**config.mk**
```make
export PLATFORM = asap7
export DESIGN_NAME = byte_decode_stream
export DESIGN_NICKNAME = d
export VERILOG_FILES = /design/src/rtl/byte_decode_stream.sv
export SDC_FILE = /design/constraint.sdc
export NUM_CORES = 1
export LEC_CHECK = 0
export BUFFER_PORTS_ARGS = -buffer_cell BUFx2_ASAP7_75t_R
export CAP_MARGIN = 10
export CORE_ASPECT_RATIO = 1.4
export CORE_MARGIN = 1.2
export CORE_UTILIZATION = 54
export CORNER = WC
export CTS_CLUSTER_SIZE = 14
export DETAILED_ROUTE_END_ITERATION = 10
export HOLD_SLACK_MARGIN = 8.0
export PLACE_DENSITY = 0.78
export RECOVER_POWER = 25
export SETUP_SLACK_MARGIN = 10.0
export SYNTH_ARGS = -nofsm -noshare
export SYNTH_HDL_FRONTEND = slang
export SYNTH_SLANG_ARGS = --single-unit
```
**constraint.sdc**
```tcl
# times in ps, capacitances in fF
create_clock -name clk -period 359 [get_ports clk]
set_input_delay 35.9 -clock clk [delete_from_list [all_inputs] [get_ports clk]]
set_output_delay 35.9 -clock clk [all_outputs]
set_load 1 [all_outputs]
```
**src/rtl/byte_decode_stream.sv**
```systemverilog
// Streaming ByteDecode_d: unpacks LSB-first packed bytes into 256 D-bit
// coefficients, one coefficient per output handshake, reduced mod Q when D==12.
module byte_decode_stream #(
  parameter int D        = 12,
  parameter int BYTE_LEN = 32,
  parameter int Q        = 3329
) (
  input  logic        clk,
  input  logic        rst,
  input  logic        start,
  input  logic [7:0]  in_byte,
  input  logic        in_valid,
  output logic        in_ready,
  output logic [15:0] out_coef,
  output logic        out_valid,
  input  logic        out_ready,
  output logic        busy,
  output logic        done
);

  localparam int BUF_W       = D + 7;
  localparam int TOTAL_BYTES = BYTE_LEN * D;
  localparam int NUM_COEF    = BYTE_LEN * 8;
  localparam int BCW         = $clog2(BUF_W + 1);
  localparam int BYW         = $clog2(TOTAL_BYTES + 1);
  localparam int CCW         = $clog2(NUM_COEF + 1);

  typedef enum logic [1:0] {S_IDLE, S_RUN, S_FINISH} state_t;

  state_t           r_state;
  logic [BUF_W-1:0] r_buf;
  logic [BCW-1:0]   r_bit_cnt;
  logic [BYW-1:0]   r_byte_cnt;
  logic [CCW-1:0]   r_coef_cnt;
  logic [15:0]      r_out_coef;
  logic             r_out_valid;
  logic             r_busy;
  logic             r_done;

  logic             w_in_ready;
  logic             w_byte_hs;
  logic             w_extract;
  logic             w_out_hs;
  logic             w_last_coef;
  logic [BUF_W-1:0] w_byte_ext;
  logic [15:0]      w_raw16;
  logic [15:0]      w_coef;

  // Accepting a byte only while fewer than D bits are held keeps the buffer
  // from overflowing and makes accept/extract mutually exclusive.
  assign w_in_ready  = (r_state == S_RUN) && (r_bit_cnt < BCW'(D)) &&
                       (r_byte_cnt < BYW'(TOTAL_BYTES));
  assign w_byte_hs   = in_valid && w_in_ready;
  assign w_extract   = (r_state == S_RUN) && (r_bit_cnt >= BCW'(D)) &&
                       (!r_out_valid || out_ready);
  assign w_out_hs    = r_out_valid && out_ready;
  assign w_last_coef = (r_coef_cnt == CCW'(NUM_COEF - 1));
  assign w_byte_ext  = BUF_W'(in_byte) << r_bit_cnt;
  assign w_raw16     = 16'(r_buf[D-1:0]);

  // raw < 4096 < 2Q, so a single conditional subtraction fully reduces it.
  generate
    if (D == 12) begin : g_reduce
      assign w_coef = (w_raw16 >= 16'(Q)) ? (w_raw16 - 16'(Q)) : w_raw16;
    end else begin : g_pass
      assign w_coef = w_raw16;
    end
  endgenerate

  always_ff @(posedge clk) begin
    if (rst) begin
      r_state     <= S_IDLE;
      r_buf       <= '0;
      r_bit_cnt   <= '0;
      r_byte_cnt  <= '0;
      r_coef_cnt  <= '0;
      r_out_coef  <= '0;
      r_out_valid <= 1'b0;
      r_busy      <= 1'b0;
      r_done      <= 1'b0;
    end else begin
      case (r_state)
        S_IDLE: begin
          r_done <= 1'b0;
          if (start) begin
            r_state     <= S_RUN;
            r_busy      <= 1'b1;
            r_buf       <= '0;
            r_bit_cnt   <= '0;
            r_byte_cnt  <= '0;
            r_coef_cnt  <= '0;
            r_out_valid <= 1'b0;
          end
        end
        S_RUN: begin
          if (w_byte_hs) begin
            r_buf      <= r_buf | w_byte_ext;
            r_bit_cnt  <= r_bit_cnt + BCW'(8);
            r_byte_cnt <= r_byte_cnt + BYW'(1);
          end else if (w_extract) begin
            r_buf      <= r_buf >> D;
            r_bit_cnt  <= r_bit_cnt - BCW'(D);
            r_out_coef <= w_coef;
          end
          if (w_extract) begin
            r_out_valid <= 1'b1;
          end else if (w_out_hs) begin
            r_out_valid <= 1'b0;
          end
          if (w_out_hs) begin
            r_coef_cnt <= r_coef_cnt + CCW'(1);
            if (w_last_coef) begin
              r_state <= S_FINISH;
              r_busy  <= 1'b0;
              r_done  <= 1'b1;
            end
          end
        end
        S_FINISH: begin
          r_done  <= 1'b0;
          r_state <= S_IDLE;
        end
        default: begin
          r_state <= S_IDLE;
          r_busy  <= 1'b0;
          r_done  <= 1'b0;
        end
      endcase
    end
  end

  assign in_ready  = w_in_ready;
  assign out_coef  = r_out_coef;
  assign out_valid = r_out_valid;
  assign busy      = r_busy;
  assign done      = r_done;

endmodule

```
**asap7_excerpts/config.mk**
```make
# From asap7/config.mk (excerpt)
# The design's config.mk overrides what is set with ?=.
export DONT_USE_CELLS          = *x1p*_ASAP7* *xp*_ASAP7*
export DONT_USE_CELLS          += SDF* ICG*
export IO_PLACER_H             ?= M4
export IO_PLACER_V             ?= M5
export MIN_ROUTING_LAYER       ?= M2
export MIN_CLK_ROUTING_LAYER   ?= M4
export MAX_ROUTING_LAYER       ?= M7
```
**asap7_excerpts/tech.lef**
```lef
# From asap7/lef/asap7_tech_1x_201209.lef (excerpt)
LAYER M1
  TYPE ROUTING ;
  DIRECTION VERTICAL ;
  PITCH 0.036 ;
  WIDTH 0.018 ;
END M1
LAYER M2
  TYPE ROUTING ;
  DIRECTION HORIZONTAL ;
  WIDTH 0.018 ;
  PITCH 0.045 0.036 ;
END M2
LAYER M3
  TYPE ROUTING ;
  DIRECTION VERTICAL ;
  PITCH 0.036 ;
  WIDTH 0.018 ;
END M3
LAYER M4
  TYPE ROUTING ;
  DIRECTION HORIZONTAL ;
  PITCH 0.048 ;
  WIDTH 0.024 ;
END M4
LAYER M5
  TYPE ROUTING ;
  DIRECTION VERTICAL ;
  PITCH 0.048 ;
  WIDTH 0.024 ;
END M5
LAYER M6
  TYPE ROUTING ;
  DIRECTION HORIZONTAL ;
  PITCH 0.064 ;
  WIDTH 0.032 ;
END M6
LAYER M7
  TYPE ROUTING ;
  DIRECTION VERTICAL ;
  PITCH 0.064 ;
  WIDTH 0.032 ;
  TYPE ROUTING ;
  DIRECTION VERTICAL ;
END M7
# From asap7/lef/asap7sc7p5t_28_R_1x_220121a.lef (excerpt)
SITE asap7sc7p5t
  CLASS CORE ;
  SIZE 0.054 BY 0.270 ;
END asap7sc7p5t
```
**asap7_excerpts/setRC.tcl**
```tcl
# From asap7/setRC.tcl (excerpt)
# kohm/um and fF/um, for estimates until the routed wires are extracted.
set_layer_rc -layer M2 -resistance 4.62311E-02 -capacitance 1.84542E-01
set_layer_rc -layer M3 -resistance 3.63251E-02 -capacitance 1.53955E-01
set_layer_rc -layer M4 -resistance 2.03083E-02 -capacitance 1.89434E-01
set_layer_rc -layer M5 -resistance 1.93005E-02 -capacitance 1.71593E-01
set_layer_rc -layer M6 -resistance 1.18619E-02 -capacitance 1.76146E-01
set_layer_rc -layer M7 -resistance 1.25311E-02 -capacitance 1.47030E-01
set_wire_rc -signal -resistance 3.23151E-02 -capacitance 1.73323E-01
set_wire_rc -clock -resistance 5.13971E-02 -capacitance 1.44549E-01
```
**asap7_excerpts/cells.lib**
```liberty
/* Excerpt of the cell library that the flow read, with its values unchanged. It holds, for a
   selection of cell families, the type with the most instances after synthesis of run 1. It also
   covers part of the worst setup path after synthesis of run 1. Delay tables are given for some
   arcs of that path, cut to the rows and columns near its slews and loads. The other tables are
   samples, cut to their first index points. Units and nominal conditions, the same in each file,
   are given once. Other cells, attributes and tables are omitted. */
/* asap7/lib/NLDM/asap7sc7p5t_AO_RVT_SS_nldm_211120.lib.gz */
library (asap7sc7p5t_AO_RVT_SS_nldm_211120) {
  delay_model : table_lookup;
  capacitive_load_unit (1,ff);
  leakage_power_unit : "1pW";
  time_unit : "1ps";
  voltage_unit : "1V";
  nom_temperature : 100;
  nom_voltage : 0.63;
  operating_conditions (PVT_0P63V_100C) {
    process : 1;
    temperature : 100;
    voltage : 0.63;
  }
  cell (AOI21x1_ASAP7_75t_R) {
    area : 0.11664;
    leakage_power () {
      value : 1808.77;
    }
    pin (Y) {
      direction : output;
      function : "(!A1 * !B) + (!A2 * !B)";
    }
    pin (A1) {
      direction : input;
      capacitance : 1.02945;
    }
    pin (A2) {
      direction : input;
      capacitance : 0.885352;
    }
    pin (B) {
      direction : input;
      capacitance : 1.06635;
    }
  }
}
/* asap7/lib/NLDM/asap7sc7p5t_INVBUF_RVT_SS_nldm_220122.lib.gz */
library (asap7sc7p5t_INVBUF_RVT_SS_nldm_211120) {
  lu_table_template (delay_template_7x7_x1) {
    variable_1 : input_net_transition;
    variable_2 : total_output_net_capacitance;
  }
  cell (BUFx3_ASAP7_75t_R) {
    area : 0.08748;
    pin (Y) {
      direction : output;
      function : "A";
      timing () {
        related_pin : "A";
        timing_sense : positive_unate;
        timing_type : combinational;
        cell_fall (delay_template_7x7_x1) {
          index_1 ("20, 40");
          index_2 ("5.76, 11.52");
          values ( \
            "39.1304, 49.1311", \
            "46.0787, 56.0753" \
          );
        }
      }
    }
    pin (A) {
      direction : input;
      capacitance : 0.587707;
    }
  }
  cell (INVx1_ASAP7_75t_R) {
    area : 0.04374;
    leakage_power () {
      value : 707.158;
    }
    pin (Y) {
      direction : output;
      function : "!A";
    }
    pin (A) {
      direction : input;
      capacitance : 0.578766;
    }
  }
  cell (INVx2_ASAP7_75t_R) {
    area : 0.05832;
    pin (Y) {
      direction : output;
      function : "!A";
      timing () {
        related_pin : "A";
        timing_sense : negative_unate;
        timing_type : combinational;
        cell_fall (delay_template_7x7_x1) {
          index_1 ("80, 160, 320");
          index_2 ("2.88, 5.76, 11.52");
          values ( \
            "31.2309, 43.3065, 60.842", \
            "42.288, 59.2652, 84.1483", \
            "57.5085, 81.2322, 115.708" \
          );
        }
      }
    }
    pin (A) {
      direction : input;
      capacitance : 1.10936;
    }
  }
}
/* asap7/lib/NLDM/asap7sc7p5t_OA_RVT_SS_nldm_211120.lib.gz */
library (asap7sc7p5t_OA_RVT_SS_nldm_211120) {
  lu_table_template (delay_template_7x7_x1) {
    variable_1 : input_net_transition;
    variable_2 : total_output_net_capacitance;
  }
  cell (OA21x2_ASAP7_75t_R) {
    area : 0.10206;
    leakage_power () {
      value : 2495.68;
    }
    pin (Y) {
      direction : output;
      function : "(A1 * B) + (A2 * B)";
      timing () {
        related_pin : "A1";
        timing_sense : positive_unate;
        timing_type : combinational;
        cell_rise (delay_template_7x7_x1) {
          index_1 ("20, 40");
          index_2 ("1.44, 2.88");
          values ( \
            "35.1807, 40.9632", \
            "41.7221, 47.4843" \
          );
        }
      }
    }
    pin (A1) {
      direction : input;
      capacitance : 0.513005;
    }
    pin (A2) {
      direction : input;
      capacitance : 0.542924;
    }
    pin (B) {
      direction : input;
      capacitance : 0.531608;
    }
  }
}
/* asap7/lib/NLDM/asap7sc7p5t_SEQ_RVT_SS_nldm_220123.lib */
library (asap7sc7p5t_SEQ_RVT_SS_nldm_220123) {
  power_lut_template (passive_power_template_7x1) {
    variable_1 : input_transition_time;
  }
  cell (DFFHQNx1_ASAP7_75t_R) {
    area : 0.2916;
    leakage_power () {
      value : 3148.24;
    }
    pin (QN) {
      direction : output;
      function : "IQN";
    }
    pin (CLK) {
      direction : input;
      capacitance : 0.446638;
      internal_power () {
        when : "(!D * !QN)";
        fall_power (passive_power_template_7x1) {
          index_1 ("5, 10");
          values ( \
            "0.451302, 0.449199" \
          );
        }
      }
    }
    pin (D) {
      direction : input;
      capacitance : 0.524726;
    }
    ff (IQN,IQNN) {
      clocked_on : "CLK";
      next_state : "!D";
    }
  }
}
/* asap7/lib/NLDM/asap7sc7p5t_SIMPLE_RVT_SS_nldm_211120.lib.gz */
library (asap7sc7p5t_SIMPLE_RVT_SS_nldm_211120) {
  lu_table_template (delay_template_7x7_x1) {
    variable_1 : input_net_transition;
    variable_2 : total_output_net_capacitance;
  }
  cell (AND3x1_ASAP7_75t_R) {
    area : 0.08748;
    leakage_power () {
      value : 1507.8;
    }
    pin (Y) {
      direction : output;
      function : "(A * B * C)";
    }
    pin (A) {
      direction : input;
      capacitance : 0.548668;
    }
    pin (B) {
      direction : input;
      capacitance : 0.511133;
    }
    pin (C) {
      direction : input;
      capacitance : 0.510343;
    }
  }
  cell (AND5x1_ASAP7_75t_R) {
    area : 0.11664;
    pin (Y) {
      direction : output;
      function : "(A * B * C * D * E)";
      timing () {
        related_pin : "E";
        timing_sense : positive_unate;
        timing_type : combinational;
        cell_rise (delay_template_7x7_x1) {
          index_1 ("20, 40, 80");
          index_2 ("5.76, 11.52");
          values ( \
            "94.8604, 132.645", \
            "98.1136, 135.908", \
            "103.575, 141.381" \
          );
        }
      }
    }
    pin (A) {
      direction : input;
      capacitance : 0.481024;
    }
    pin (B) {
      direction : input;
      capacitance : 0.433086;
    }
    pin (C) {
      direction : input;
      capacitance : 0.431762;
    }
    pin (D) {
      direction : input;
      capacitance : 0.431474;
    }
    pin (E) {
      direction : input;
      capacitance : 0.469494;
    }
  }
  cell (NAND2x1_ASAP7_75t_R) {
    area : 0.08748;
    pin (Y) {
      direction : output;
      function : "(!A) + (!B)";
      timing () {
        related_pin : "B";
        timing_sense : negative_unate;
        timing_type : combinational;
        cell_rise (delay_template_7x7_x1) {
          index_1 ("20, 40");
          index_2 ("0.72, 1.44");
          values ( \
            "17.548, 22.3197", \
            "23.1055, 29.3877" \
          );
        }
      }
    }
    pin (A) {
      direction : input;
      capacitance : 0.924899;
    }
    pin (B) {
      direction : input;
      capacitance : 0.924444;
    }
  }
  cell (OR5x1_ASAP7_75t_R) {
    area : 0.11664;
    pin (Y) {
      direction : output;
      function : "(A) + (B) + (C) + (D) + (E)";
      timing () {
        related_pin : "B";
        timing_sense : positive_unate;
        timing_type : combinational;
        cell_fall (delay_template_7x7_x1) {
          index_1 ("40, 80, 160");
          index_2 ("0.72, 1.44");
          values ( \
            "69.7528, 76.8357", \
            "77.7018, 84.7961", \
            "89.0034, 96.3263" \
          );
        }
      }
    }
    pin (A) {
      direction : input;
      capacitance : 0.483058;
    }
    pin (B) {
      direction : input;
      capacitance : 0.434739;
    }
    pin (C) {
      direction : input;
      capacitance : 0.433194;
    }
    pin (D) {
      direction : input;
      capacitance : 0.434474;
    }
    pin (E) {
      direction : input;
      capacitance : 0.47167;
    }
  }
}
```
==> Yosys cells after proc, flatten, opt, wreduce, memory -nomap -nowiden <==
Cells that the tools add are included.
{ "word_totals": {"ff_bits": 63, "latchBits": 0, "ramBits": 0, "rom_bits": 0, "inputBits": 13, "out_inout_bits": 20, "wordCells": 77, "memories": 0} }
{ "classes": {"n_addsub": 5, "n_mul": 0, "div_mod_pow": 0, "magnitude_cmp": 4, "eq_ne": 9, "shift": 1, "mux": 26, "bitwise": 4, "reduce_logical": 19} }
{ "op_table": {"columns": ["operator", "count"], "rows": [
  ["$mux W19", 3],
  ["$pmux W19 S2", 1],
  ["$pmux W9 S2", 2],
  ["$mux W9", 3],
  ["$or A19 B19 Y19", 1],
  ["$shl A8 B5 Y19", 1],
  ["$add A9 B1 Y9 const B", 2],
  ["$reduce_and A3 Y1", 6],
  ["$mux W16", 1],
  ["$mux W5", 3],
  ["$sub A12 B12 Y13 const B", 1],
  ["$ge A12 B12 Y1 const B", 1],
  ["$pmux W5 S2", 1],
  ["$eq A9 B8 Y1 const B", 1],
  ["$lt A9 B9 Y1 const B", 1],
  ["$ne A2 B2 Y1 const B", 4],
  ["$logic_and A1 B1 Y1", 6],
  ["$mux W1", 6],
  ["$mux W2", 3],
  ["$ne A3 B3 Y1 const B", 2],
  ["$add A5 B4 Y5 const B", 1],
  ["$ge A5 B4 Y1 const B", 1],
  ["$lt A5 B4 Y1 const B", 1],
  ["$sub A5 B4 Y5 const B", 1],
  ["other kinds (13)", 15]
]} }

==> Depth between registers and ports, before layout <==
Gate-level depths: netlist of run 1.
{ "logic_depth": {"word_depth": 6, "depth_mapped": 9} }

==> Least setup slack after synthesis of run 1 <==
Ideal clock, no wire load.
{ "synth_timing": {"path_kind": "reg-to-reg", "from": "register r_state[1]", "to": "register r_bit_cnt[3]", "arrival_ps": 379.5, "required_time_ps": 330.7, "setup_slack_ps": -48.9, "path_stages_with_launch": 7, "n_path_buf": 1, "cell_sequence": "DFFHQNx1 > INVx2 > OR5x1 > BUFx3 > NAND2x1 > AND5x1 > OA21x2"} }
{ "synth_via": {"elab_chain_len": 6, "word_cells_on_any_way": 13, "classes_between": "eq/ne: 3; mux: 2; reduce/logical: 8"} }
{ "synth_rtl": {"columns": ["item", "line_no", "rtl"], "rows": [
  ["from (decl)", "30", "state_t r_state;"],
  ["from (signal assigned)", "72", "r_state <= S_IDLE;"],
  ["from (signal assigned)", "86", "r_state <= S_RUN;"],
  ["from (signal assigned)", "113", "r_state <= S_FINISH;"],
  ["$eq A2 B1 Y1", "51, 54, 82", null],
  ["$logic_and A1 B1 Y1 (2 in a row)", "51", "assign w_in_ready = (r_state == S_RUN) && (r_bit_cnt < BCW'(D)) &&"],
  ["$logic_and A1 B1 Y1", "53", "assign w_byte_hs = in_valid && w_in_ready;"],
  ["$ne A3 B3 Y1 (no line) or $mux W5 (tied branches)", null, null],
  ["$reduce_and A3 Y1 (no line) or $pmux W5 S2 (tied branches)", null, null],
  ["to (signal assigned)", "98", "r_bit_cnt <= r_bit_cnt + BCW'(8);"],
  ["to (signal assigned)", "102", "r_bit_cnt <= r_bit_cnt - BCW'(D);"],
  ["to (decl)", "32", "logic [BCW-1:0] r_bit_cnt;"]
]} }
Several ways; a longest one is shown, not always the timed one.
A chain may end at the register's enable or synchronous reset.

==> Worst setup path after layout of run 1 <==
{ "layout_timing": {"from": "register r_bit_cnt[3]", "to": "register r_byte_cnt[7]"} }
{ "layout_via": {"elab_chain_len": 6} }
{ "layout_rtl": {"columns": ["item", "line_no", "rtl"], "rows": [
  ["$lt A5 B4 Y1", "51", null],
  ["$logic_and A1 B1 Y1 (2 in a row)", "51", null],
  ["$logic_and A1 B1 Y1", "53", null],
  ["$ne A2 B2 Y1 (no line)", null, null],
  ["$reduce_and A3 Y1 (no line)", null, null],
  ["to (signal assigned)", "99", "r_byte_cnt <= r_byte_cnt + BYW'(1);"],
  ["to (decl)", "33", "logic [BYW-1:0] r_byte_cnt;"]
]} }
Every way passes these cells.

==> The excerpt's cells in the synthesized netlist of run 1 <==
{ "synth_cells_by_type": {"columns": ["lib_cell", "count", "area_um2"], "rows": [
  ["DFFHQNx1", 57, 16.621],
  ["INVx1", 40, 1.750],
  ["AND3x1", 28, 2.449],
  ["OA21x2", 27, 2.756],
  ["AOI21x1", 22, 2.566],
  ["NAND2x1", 22, 1.925],
  ["AND5x1", 7, 0.816],
  ["BUFx3", 6, 0.525],
  ["OR5x1", 4, 0.467],
  ["INVx2", 1, 0.058],
  ["types not in the excerpt (25)", 154, 16.067],
  ["total", 368, 46.000]
]} }

==> Worst setup path after synthesis of run 1, arc by arc <==
Ideal clock, no wire load.
{ "synth_launch": {"path_kind": "reg-to-reg", "launch_clock_arrival_ps": 0.0} }
{ "synth_path_arcs": {"columns": ["lib_cell", "arc", "edges", "in_slew_ps", "load_fF", "arc_delay_ps", "t_out_ps"], "rows": [
  ["DFFHQNx1", "CLK -> QN", "rise -> rise", 0.0, 4.72, 100.8, 100.8],
  ["INVx2", "A -> Y", "rise -> fall", 83.4, 4.95, 40.5, 141.3],
  ["OR5x1", "B -> Y", "fall -> fall", 43.5, 1.10, 74.2, 215.5],
  ["BUFx3", "A -> Y", "fall -> fall", 30.4, 9.90, 50.0, 265.4],
  ["NAND2x1", "B -> Y", "fall -> rise", 39.7, 0.47, 20.9, 286.3],
  ["AND5x1", "E -> Y", "rise -> rise", 22.9, 0.51, 60.9, 347.2],
  ["OA21x2", "A1 -> Y", "rise -> rise", 22.7, 0.52, 32.4, 379.5]
]} }
{ "synth_path_end": {"arrival_ps": 379.5, "required_time_ps": 330.7, "setup_slack_ps": -48.9} }

==> results of run 1 <==
-- power by group through the flow --
stage | Sequential, mW | Combinational, mW | Clock, mW
2_1_floorplan | 0.162 | 0.0428 | 0
4_1_cts | 0.155 | 0.0661 | 0.100
3_5_place_dp | 0.161 | 0.0581 | 0
6_report | 0.155 | 0.0706 | 0.0999
3_3_place_gp | 0.161 | 0.0576 | 0
5_1_grt | 0.155 | 0.0730 | 0.106
-- synthesized netlist by cell type (all sizes together) (5+ instances only) --
| master | n | area [um2] |
|---|---|---|
| NAND2 | 22 | 1.92 |
| XNOR2 | 6 | 0.977 |
| AO21 | 15 | 1.33 |
| AOI21 | 22 | 2.57 |
| NOR2 | 11 | 0.962 |
| BUF | 28 | 2.57 |
| OR4 | 5 | 0.510 |
| AND4 | 13 | 1.33 |
| OA21 | 27 | 2.76 |
| OA211 | 7 | 0.816 |
| AND2 | 20 | 1.75 |
| DFFHQN | 57 | 16.6 |
| OR3 | 18 | 1.57 |
| INV | 41 | 1.81 |
| AND5 | 7 | 0.816 |
| AND3 | 28 | 2.45 |
| OAI21 | 15 | 1.75 |
-- metal layers --
layer  part of all wire, %  vias to the layer above  track usage, %
M4                     6.9                       42            1.96
M1                       -                     1515               -
M7                       0                        -               0
M2                      32                     2051            16.0
M3                      56                      166            20.6
M5                     4.9                        0            4.39
M6                       0                        0               0
-- final cells by class --
cell class / instances / area [um2]
tap: 78 / 2.27
fill: 400 / 19.8
multi-input combinational: 242 / 26.8
inverter: 41 / 1.90
sequential: 57 / 16.6
clock buffer: 14 / 1.37
tie: 4 / 0.175
clock inverter: 1 / 0.0729
timing repair buffer: 136 / 12.2
-- critical path, delay by kind of cell (launching register included) --
| kind | cells | cell delay [ps] |
|---|---|---|
| AND/OR/NAND/NOR | 2 | 80 |
| AO/OA/AOI/OAI | 2 | 81 |
| buffers and inverters | 2 | 71 |
| flip-flops | 1 | 100 |
| XOR/XNOR | 1 | 56 |
-- kinds of logic (layout without fill, tap and decap cells) --
logic type / count (synthesis) / in the layout
AO/OA/AOI/OAI: 98 / 98
XOR/XNOR: 9 / 9
buffers and inverters: 69 / 192
flip-flops: 57 / 57
other: 1 / 4
AND/OR/NAND/NOR: 134 / 135
-- placed cells by master, fill, tap and decap left out, drive strengths merged, types with 5 or more instances in the layout --
| master | n |
|---|---|
| AND5 | 7 |
| OA21 | 27 |
| INV | 42 |
| NAND2 | 23 |
| BUF | 150 |
| NOR2 | 11 |
| XNOR2 | 6 |
| AND3 | 28 |
| AND2 | 20 |
| OA211 | 7 |
| OR3 | 18 |
| OR4 | 5 |
| AO21 | 15 |
| DFFHQN | 57 |
| AND4 | 13 |
| AOI21 | 22 |
| OAI21 | 15 |
-- how the worst min path moves through the flow --
stage,depth (start not counted),slack [ps],from,endpoint
after floorplan,2,50,start,r_state[1]
after CTS,4,8,in_byte[2],r_buf[2]
after global placement,1,79,r_buf[16],r_buf[16]
final,4,19,in_byte[5],r_buf[17]
after detailed placement,1,80,r_buf[16],r_buf[16]
after global routing,4,11,in_byte[5],r_buf[17]
-- registers in the layout, summed over array words and instances (netlist names) --
| register | cells |
|---|---|
| out_valid | 1 |
| r_state | 2 |
| r_byte_cnt | 9 |
| done | 1 |
| out_coef | 12 |
| r_bit_cnt | 3 |
| busy | 1 |
| r_coef_cnt | 9 |
| r_buf | 19 |
-- through the flow --
stage	worst slack, ps	cell area [um2]
after floorplan	-40.3	47.0
after global placement	-15.7	54.7
after detailed placement	-20.8	54.7
after CTS	-22.3	59.5
after global routing	-39.2	61.5
final	-34.6	61.5
-- repair_timing --
| action | CTS | global route |
|---|---|---|
| gates cloned | 3 | 0 |
| resized for setup | 37 | 28 |
| hold buffers | 7 | 2 |
| endpoints found under the setup margin | 51 | 57 |
| endpoints found under the hold margin | 7 | 4 |
| setup buffers | 15 | 5 |
| pin swaps | 24 | 30 |
==> flow_summary.toml, run 1 <==
[outcome]
outcome = "finished with violations"
violations = "negative setup slack"

[clock_network]
root_buffer = "BUFx2"
clock-sinks = 57
clk_pin_slew_ps = 47
htree_levels = 3
clockBufferDepth = 2
cts_buffers = 9
cts_tree = "built"
clock_latency_ps = 92

[worst_setup_path]
crit_path_top_delay_cell = "DFFHQNx1"
critPathMaxStageDelay_ps = 100
start_kind = "flop"
crit_fanout = 6
required_ps = 447
crit_chain = "BUFx3, OA211x2, AO31x2, BUFx6f, AND4x1, XNOR2x2, AND2x2"
crit_arrival_ps = 481
critical_path_class = "reg2reg"
reg2reg_depth = 7
end_kind = "flop"
reg2reg_slack_ps = -35
r2r-start = "r_bit_cnt[3]"
cp-startpoint = "r_bit_cnt[3]"
crit_end = "r_byte_cnt[7]"
r2r_end = "r_byte_cnt[7]"

[route]
ant_nets = 0
vias = 3774
drc = 0
drt-m2-wl_um = 320
viasPerCell = 6.59
routed_wl_mm = 1.00
wl_m4_um = 69
wl_m3_um = 565
dr.pass1.iters = 4
wl_per_cell_um = 1.75
drt_iter0_markers = 55

[logic_synthesis]
synth_ff_type = "DFFHQNx1"
yosys_warnings = 1
synth_comb_area_leader = "simple AND/OR/NAND/NOR gates"
synth-adder-area-share_pct = 0
synth_cell_types = 35
ys_ff_latch = 57
synth-simple-area-share_pct = 27.1
netlist_instances = 368
ys_seq_area_share_pct = 36.1
synth-compound-area-share_pct = 24.0
synthXorXnorAreaFrac_pct = 3.17
synth-async-reset-ratio_pct = 0
syn-cell-area_um2 = 46.0
avgSynthCellArea_um2 = 0.125

[cells_and_area]
stdcell_count = 573
nets = 504
syn_to_final_growth_pct = 33.7
drive_above_1_share_pct = 49.1
fin_util_pct = 75.6
antennaDiodeCount = 0

[timing]
setup_violations = 48
hold_violations = 0
layout_setup_ws_ps = -34.6
worstMarginPinSlew_ps = 114
clock_skew_ps = 8.47
slew_viol_final = 0
setup_tns_ps = -864
final.period_utilization_pct = 110
relSlewSlack_pct = 64.4
rsz0062_at_grt = "yes"
holdWs_ps = 19.0
layout_min_cycle_time_ps = 394
max_freq_mhz = 2540

[floorplanning]
rows = 39
die_width_um = 10.2
die_y_um = 13.3
io_pins = 33
initial_core_util_pct = 56.6
core_area_um2 = 81.3
die_area_um2 = 136

[power_and_ir_drop]
power_mw = 0.326
p_leak_nw = 858
p_switching_mw = 0.0884
power_frac_clock_pct = 30.7
irDropWorstVdd_mv = 2.32
pwr-share-comb_pct = 21.7
seqPwrFrac_pct = 47.6
switching_share_pct = 27.2
power.density_nw_per_um2 = 5290
p_int_mw = 0.236

[global_route]
grt_max_degree = 18
grt-ovfl-total = 0
grt_pass1_wl_mm = 1.55
track_usage_pct = 8.93
grt_pass1_vias = 3560

[min_path]
hp-class = "in2reg"

[place]
port_buffers = 28
dp_cells = 526
hpwl_um = 695
gp_congestion = 0.601

[job]
cap_violations = 0
(Power assumes the default switching activity.)
==> run 2: changes to the inputs <==
--- a/config.mk
+++ b/config.mk
@@ -16,7 +16,7 @@
 export HOLD_SLACK_MARGIN = 8.0
 export PLACE_DENSITY = 0.78
 export RECOVER_POWER = 25
-export SETUP_SLACK_MARGIN = 10.0
+export SETUP_SLACK_MARGIN = 20.0
 export SYNTH_ARGS = -nofsm -noshare
 export SYNTH_HDL_FRONTEND = slang
 export SYNTH_SLANG_ARGS = --single-unit
==> run 2 against run 1 <==
Against the previous run: the flow still finishes with violations (negative setup slack); global-route usage barely moved; critical path depth decreased by 1; cell count up 1.7%; register-to-register slack gained 7 ps; sequential power about the same; worst hold slack better by 2.6 ps; utilization grew 0.79 points; die area stayed put; cell area rose by 1.0%; clock-buffer cell count grew 1; largest power group unchanged.
==> flow_summary.toml, run 2 (same netlist as run 1, synthesis figures left out) <==
[global_route]
grt_max_degree = 17
grt-ovfl-total = 0
grt_pass1_wl_mm = 1.57
grt_pass1_vias = 3584
track_usage_pct = 8.96

[cells_and_area]
fillers = 396
syn_to_final_growth_pct = 35.1
antennaDiodeCount = 0
top_register = "r_buf"
largest_register_ffs = 19
layout_commonest_cell = "BUFx2"
nets = 514
drive_above_1_share_pct = 49.7
fin_util_pct = 76.4
regArea_um2 = 16.6
multiInputGateArea_um2 = 26.6
layout_common_cells = "BUFx2, DFFHQNx1, INVx1"

[floorplanning]
core_area_um2 = 81.3
initial_core_util_pct = 56.6
io_pins = 33
rows = 39
die_area_um2 = 136
die_width_um = 10.2
die_y_um = 13.3

[worst_setup_path]
start_kind = "flop"
critPathMaxStageDelay_ps = 94
crit_arrival_ps = 462
r2r-start = "r_state[0]"
path_delay_family = "simple AND/OR/NAND/NOR gates"
crit_fanout = 7
crit_path_top_delay_cell = "DFFHQNx1"
end_kind = "flop"
r2r_end = "r_coef_cnt[3]"
critical_path_class = "reg2reg"
crit_buf_inv = 1
reg2reg_depth = 6
required_ps = 434
reg2reg_slack_ps = -28
crit_chain = "BUFx6f, NAND2x2, OA31x2, OR5x1, XOR2x2, AND2x2"

[min_path]
min_delay_worst_endpoint = "r_byte_cnt[0]"
hold_path_depth = 4
hp-class = "in2reg"
worstHoldStart = "rst"

[clock_network]
clk_pin_slew_ps = 47
clockBufferDepth = 2
clock-sinks = 57
cts_buffers = 9
root_buffer = "BUFx2"
cts_tree = "built"
htree_levels = 3
clock_latency_ps = 96

[job]
cap_violations = 0

[outcome]
outcome = "finished with violations"
violations = "negative setup slack"

[route]
wl_per_cell_um = 1.83
drc = 0
routed_wl_mm = 1.07
drt_iter0_markers = 77
drt-m2-wl_um = 348
dr.pass1.iters = 4
wl_m4_um = 89
highest_layer = "M7"
viasPerCell = 6.65
vias = 3875
wl_m3_um = 577
ant_nets = 0

[timing]
clock_skew_ps = 10.1
layout_setup_ws_ps = -27.6
layout_min_cycle_time_ps = 387
final.period_utilization_pct = 108
setup_violations = 41
hold_violations = 0
rsz0062_at_grt = "yes"
max_freq_mhz = 2590
worstMarginPinSlew_ps = 109
relSlewSlack_pct = 66.0
slew_viol_final = 0
holdWs_ps = 21.6

[power_and_ir_drop]
power.density_nw_per_um2 = 5520
irDropWorstVdd_mv = 2.08
power_mw = 0.343
p_leak_nw = 879

[place]
pre_cts_slack_ps = -20.1
hpwl_um = 701
gp_congestion = 0.574
port_buffers = 28
## run 2: cell types whose count changed in the layout (fill, tap and decap cells not counted), moves of 2 or more
cell     previous run  this run
BUFx3              22        27
AND5x1              2         6
BUFx2              99       103
NAND2x1            16        13
INVx1              36        38
AND5x2              5         1
INVx2               4         2
BUFx10              2         4
NAND2x2             7        10
## run 2: how the worst max path moves through the flow
stage,slack (ps),cells past startpoint,from,to
final,-28,6,r_state[0],r_coef_cnt[3]
after global routing,-43,4,r_bit_cnt[4],in_ready
after CTS,-23,5,r_state[0],in_ready
after detailed placement,-20,6,r_state[0],r_coef_cnt[3]
after global placement,-15,7,r_state[0],r_coef_cnt[8]
after floorplan,-40,6,r_state[1],r_bit_cnt[3]
## run 2: final cells by class
class                           count  share of cell area (%)
Clock buffer                       15                    2.68
Timing Repair Buffer              145                    20.9
Multi-Input combinational cell    243                    42.8
Sequential cell                    57                    26.8
Inverter                           41                    3.00
Tap cell                           78                    3.66
Tie cell                            4                   0.282
## run 2: worst register-to-register path: stages, from the launching register on
cell and delay [ps]:
DFFHQNx1 94, BUFx6f 38, NAND2x2 16, OA31x2 54, OR5x1 80, XOR2x2 57
AND2x2 28
## run 2: metrics by stage
stage / std cells / area [um2] / TNS, ps
after global placement: 526 / 54.8 / -194
after global routing: 583 / 62.1 / -780
after floorplan: 371 / 47.1 / -292
after CTS: 568 / 59.9 / -396
final: 583 / 62.1 / -430
after detailed placement: 526 / 54.8 / -256
## run 2: report_power, final
group	switching [mW]	leakage [nW]	internal (mW)
logic	0.0352	704	0.0370
clock network	0.0531	28.3	0.0619
registers	0.00270	147	0.152
total	0.0910	879	0.251
## run 2: repair_timing
action,4_1_cts,5_1_grt
setup endpoints to repair,57,59
cloned,0,3
resized for setup,34,29
setup buffers,17,12
pin swaps,28,32
hold buffers,10,1
endpoints found under the hold margin,13,1
## run 2: layer usage
layer | GRT usage [%] | vias to the layer above
M1 | - | 1537
M6 | 0 | 2
M3 | 19.5 | 217
M4 | 2.79 | 51
M5 | 3.79 | 2
M7 | 0 | -
M2 | 17.3 | 2066
==> run 3: changes to the inputs <==
--- a/config.mk
+++ b/config.mk
@@ -9,12 +9,12 @@
 export CAP_MARGIN = 10
 export CORE_ASPECT_RATIO = 1.4
 export CORE_MARGIN = 1.2
-export CORE_UTILIZATION = 54
+export CORE_UTILIZATION = 46
 export CORNER = WC
 export CTS_CLUSTER_SIZE = 14
 export DETAILED_ROUTE_END_ITERATION = 10
 export HOLD_SLACK_MARGIN = 8.0
-export PLACE_DENSITY = 0.78
+export PLACE_DENSITY = 0.69
 export RECOVER_POWER = 25
 export SETUP_SLACK_MARGIN = 20.0
 export SYNTH_ARGS = -nofsm -noshare
==> run 3 against run 2 <==
Against the previous run: register-to-register slack better by 11 ps; die area is 14% higher; flip-flop and latch count stayed put; highest routed layer is now M5; critical path depth stayed put; the flow still finishes with violations (negative setup slack); critical endpoint unchanged.
==> flow_summary.toml, run 3 (same netlist as run 1, synthesis figures left out) <==
[route]
vias = 3629
drc = 0
wl_m3_um = 565
routed_wl_um = 986
wl_per_cell_um = 1.73
highest_layer = "M5"
dr.pass1.iters = 4
drt_iter0_markers = 74
drt-m2-wl_um = 319
wl_m4_um = 54
ant_nets = 0
viasPerCell = 6.38

[cells_and_area]
largest_register_ffs = 19
layout_commonest_cell = "BUFx2"
antennaDiodeCount = 0
syn_to_final_growth_pct = 34.6
top_register = "r_buf"
drive_above_1_share_pct = 47.4
fin_area_um2 = 61.9
nets = 491
layout_common_cells = "BUFx2, DFFHQNx1, INVx1"

[min_path]
hp-class = "in2reg"

[floorplanning]
core_area_um2 = 97.2
die_width_um = 10.9
rows = 43
io_pins = 33
initial_core_util_pct = 47.3
die_area_um2 = 154
die_y_um = 14.2

[worst_setup_path]
critical_path_class = "reg2reg"
required_ps = 431
start_kind = "flop"
end_kind = "flop"
crit_fanout = 6
crit_arrival_ps = 448

[timing]
worstMarginPinSlew_ps = 114
final.period_utilization_pct = 105
max_freq_mhz = 2660
holdWs_ps = 14.6
relSlewSlack_pct = 64.3
setup_violations = 9
slew_viol_final = 0
layout_setup_ws_ps = -16.9
clock_skew_ps = 6.48
layout_min_cycle_time_ps = 376
hold_violations = 0
rsz0062_at_grt = "yes"

[place]
place_area_um2 = 54.4
port_buffers = 28
hpwl_um = 726
gp_congestion = 0.563
pre_cts_slack_ps = -19.7

[clock_network]
htree_levels = 3
clock-sinks = 57
cts_tree = "built"
cts_buffers = 9
clock_latency_ps = 91
clockBufferDepth = 2
clk_pin_slew_ps = 32
root_buffer = "BUFx4"

[global_route]
track_usage_pct = 8.00
grt-ovfl-total = 0
grt_pass1_vias = 3528
grt_pass1_wl_mm = 1.58
grt_max_degree = 15

[power_and_ir_drop]
power.density_nw_per_um2 = 6540
irDropWorstVdd_mv = 2.55
p_leak_nw = 887

[job]
cap_violations = 0

[outcome]
outcome = "finished with violations"
violations = "negative setup slack"
[run 3: layer usage]
| layer | up-vias | global-route usage [%] |
|---|---|---|
| M1 | 1491 | - |
| M2 | 1942 | 13.9 |
| M3 | 159 | 19.3 |
| M4 | 37 | 1.86 |
| M5 | 0 | 3.46 |
| M6 | 0 | 0 |
| M7 | - | 0 |
[run 3: path summary, 6_finish.rpt]
| kind | cells after the start | startpoint | end | slack (ps) |
|---|---|---|---|---|
| min reg2reg | 1 | done | done | 78 |
| max reg2reg | 6 | r_state[0] | r_coef_cnt[3] | -17 |
| max | 6 | r_state[0] | r_coef_cnt[3] | -17 |
| min | 3 | rst | r_byte_cnt[0] | 15 |
[run 3: area by class of cell]
cell class	instances	area, um2
Sequential cell	57	16.6
Multi-Input combinational cell	242	26.3
Timing Repair Buffer	123	11.6
Clock inverter	2	0.175
Inverter	41	1.94
Tie cell	4	0.175
Fill cell	520	35.2
Clock buffer	14	2.64
Tap cell	86	2.51
[run 3: power breakdown]
| group | switching (mW) | internal [mW] |
|---|---|---|
| Sequential | 0.00260 | 0.153 |
| Clock | 0.0602 | 0.121 |
| Combinational | 0.0330 | 0.0343 |
| Total | 0.0958 | 0.308 |
[run 3: metrics by stage]
stage               util (%)  total power, mW  instances  TNS, ps
finish                  63.7            0.405        569    -75.4
detailed placement      55.9            0.218        524     -277
global placement        55.9            0.218        524     -163
global route            63.7            0.413        569     -276
floorplan                  -            0.205        371     -292
CTS                     62.0            0.403        558    -77.6
[run 3: critical path, stage by stage (launching register included)]
cell,delay [ps]
DFFHQNx1,82
BUFx6f,36
NAND2x2,14
OA31x2,55
OR5x1,85
XOR2x2,57
AND2x2,28
[run 3: what timing repair did]
item / in CTS / in global routing
hold endpoints to repair: 3 / 2
hold buffers: 3 / 2
pin swaps: 26 / 34
setup endpoints to repair: 56 / 57
gates cloned: 2 / 0
resized for setup: 48 / 19
setup buffers: 13 / 10
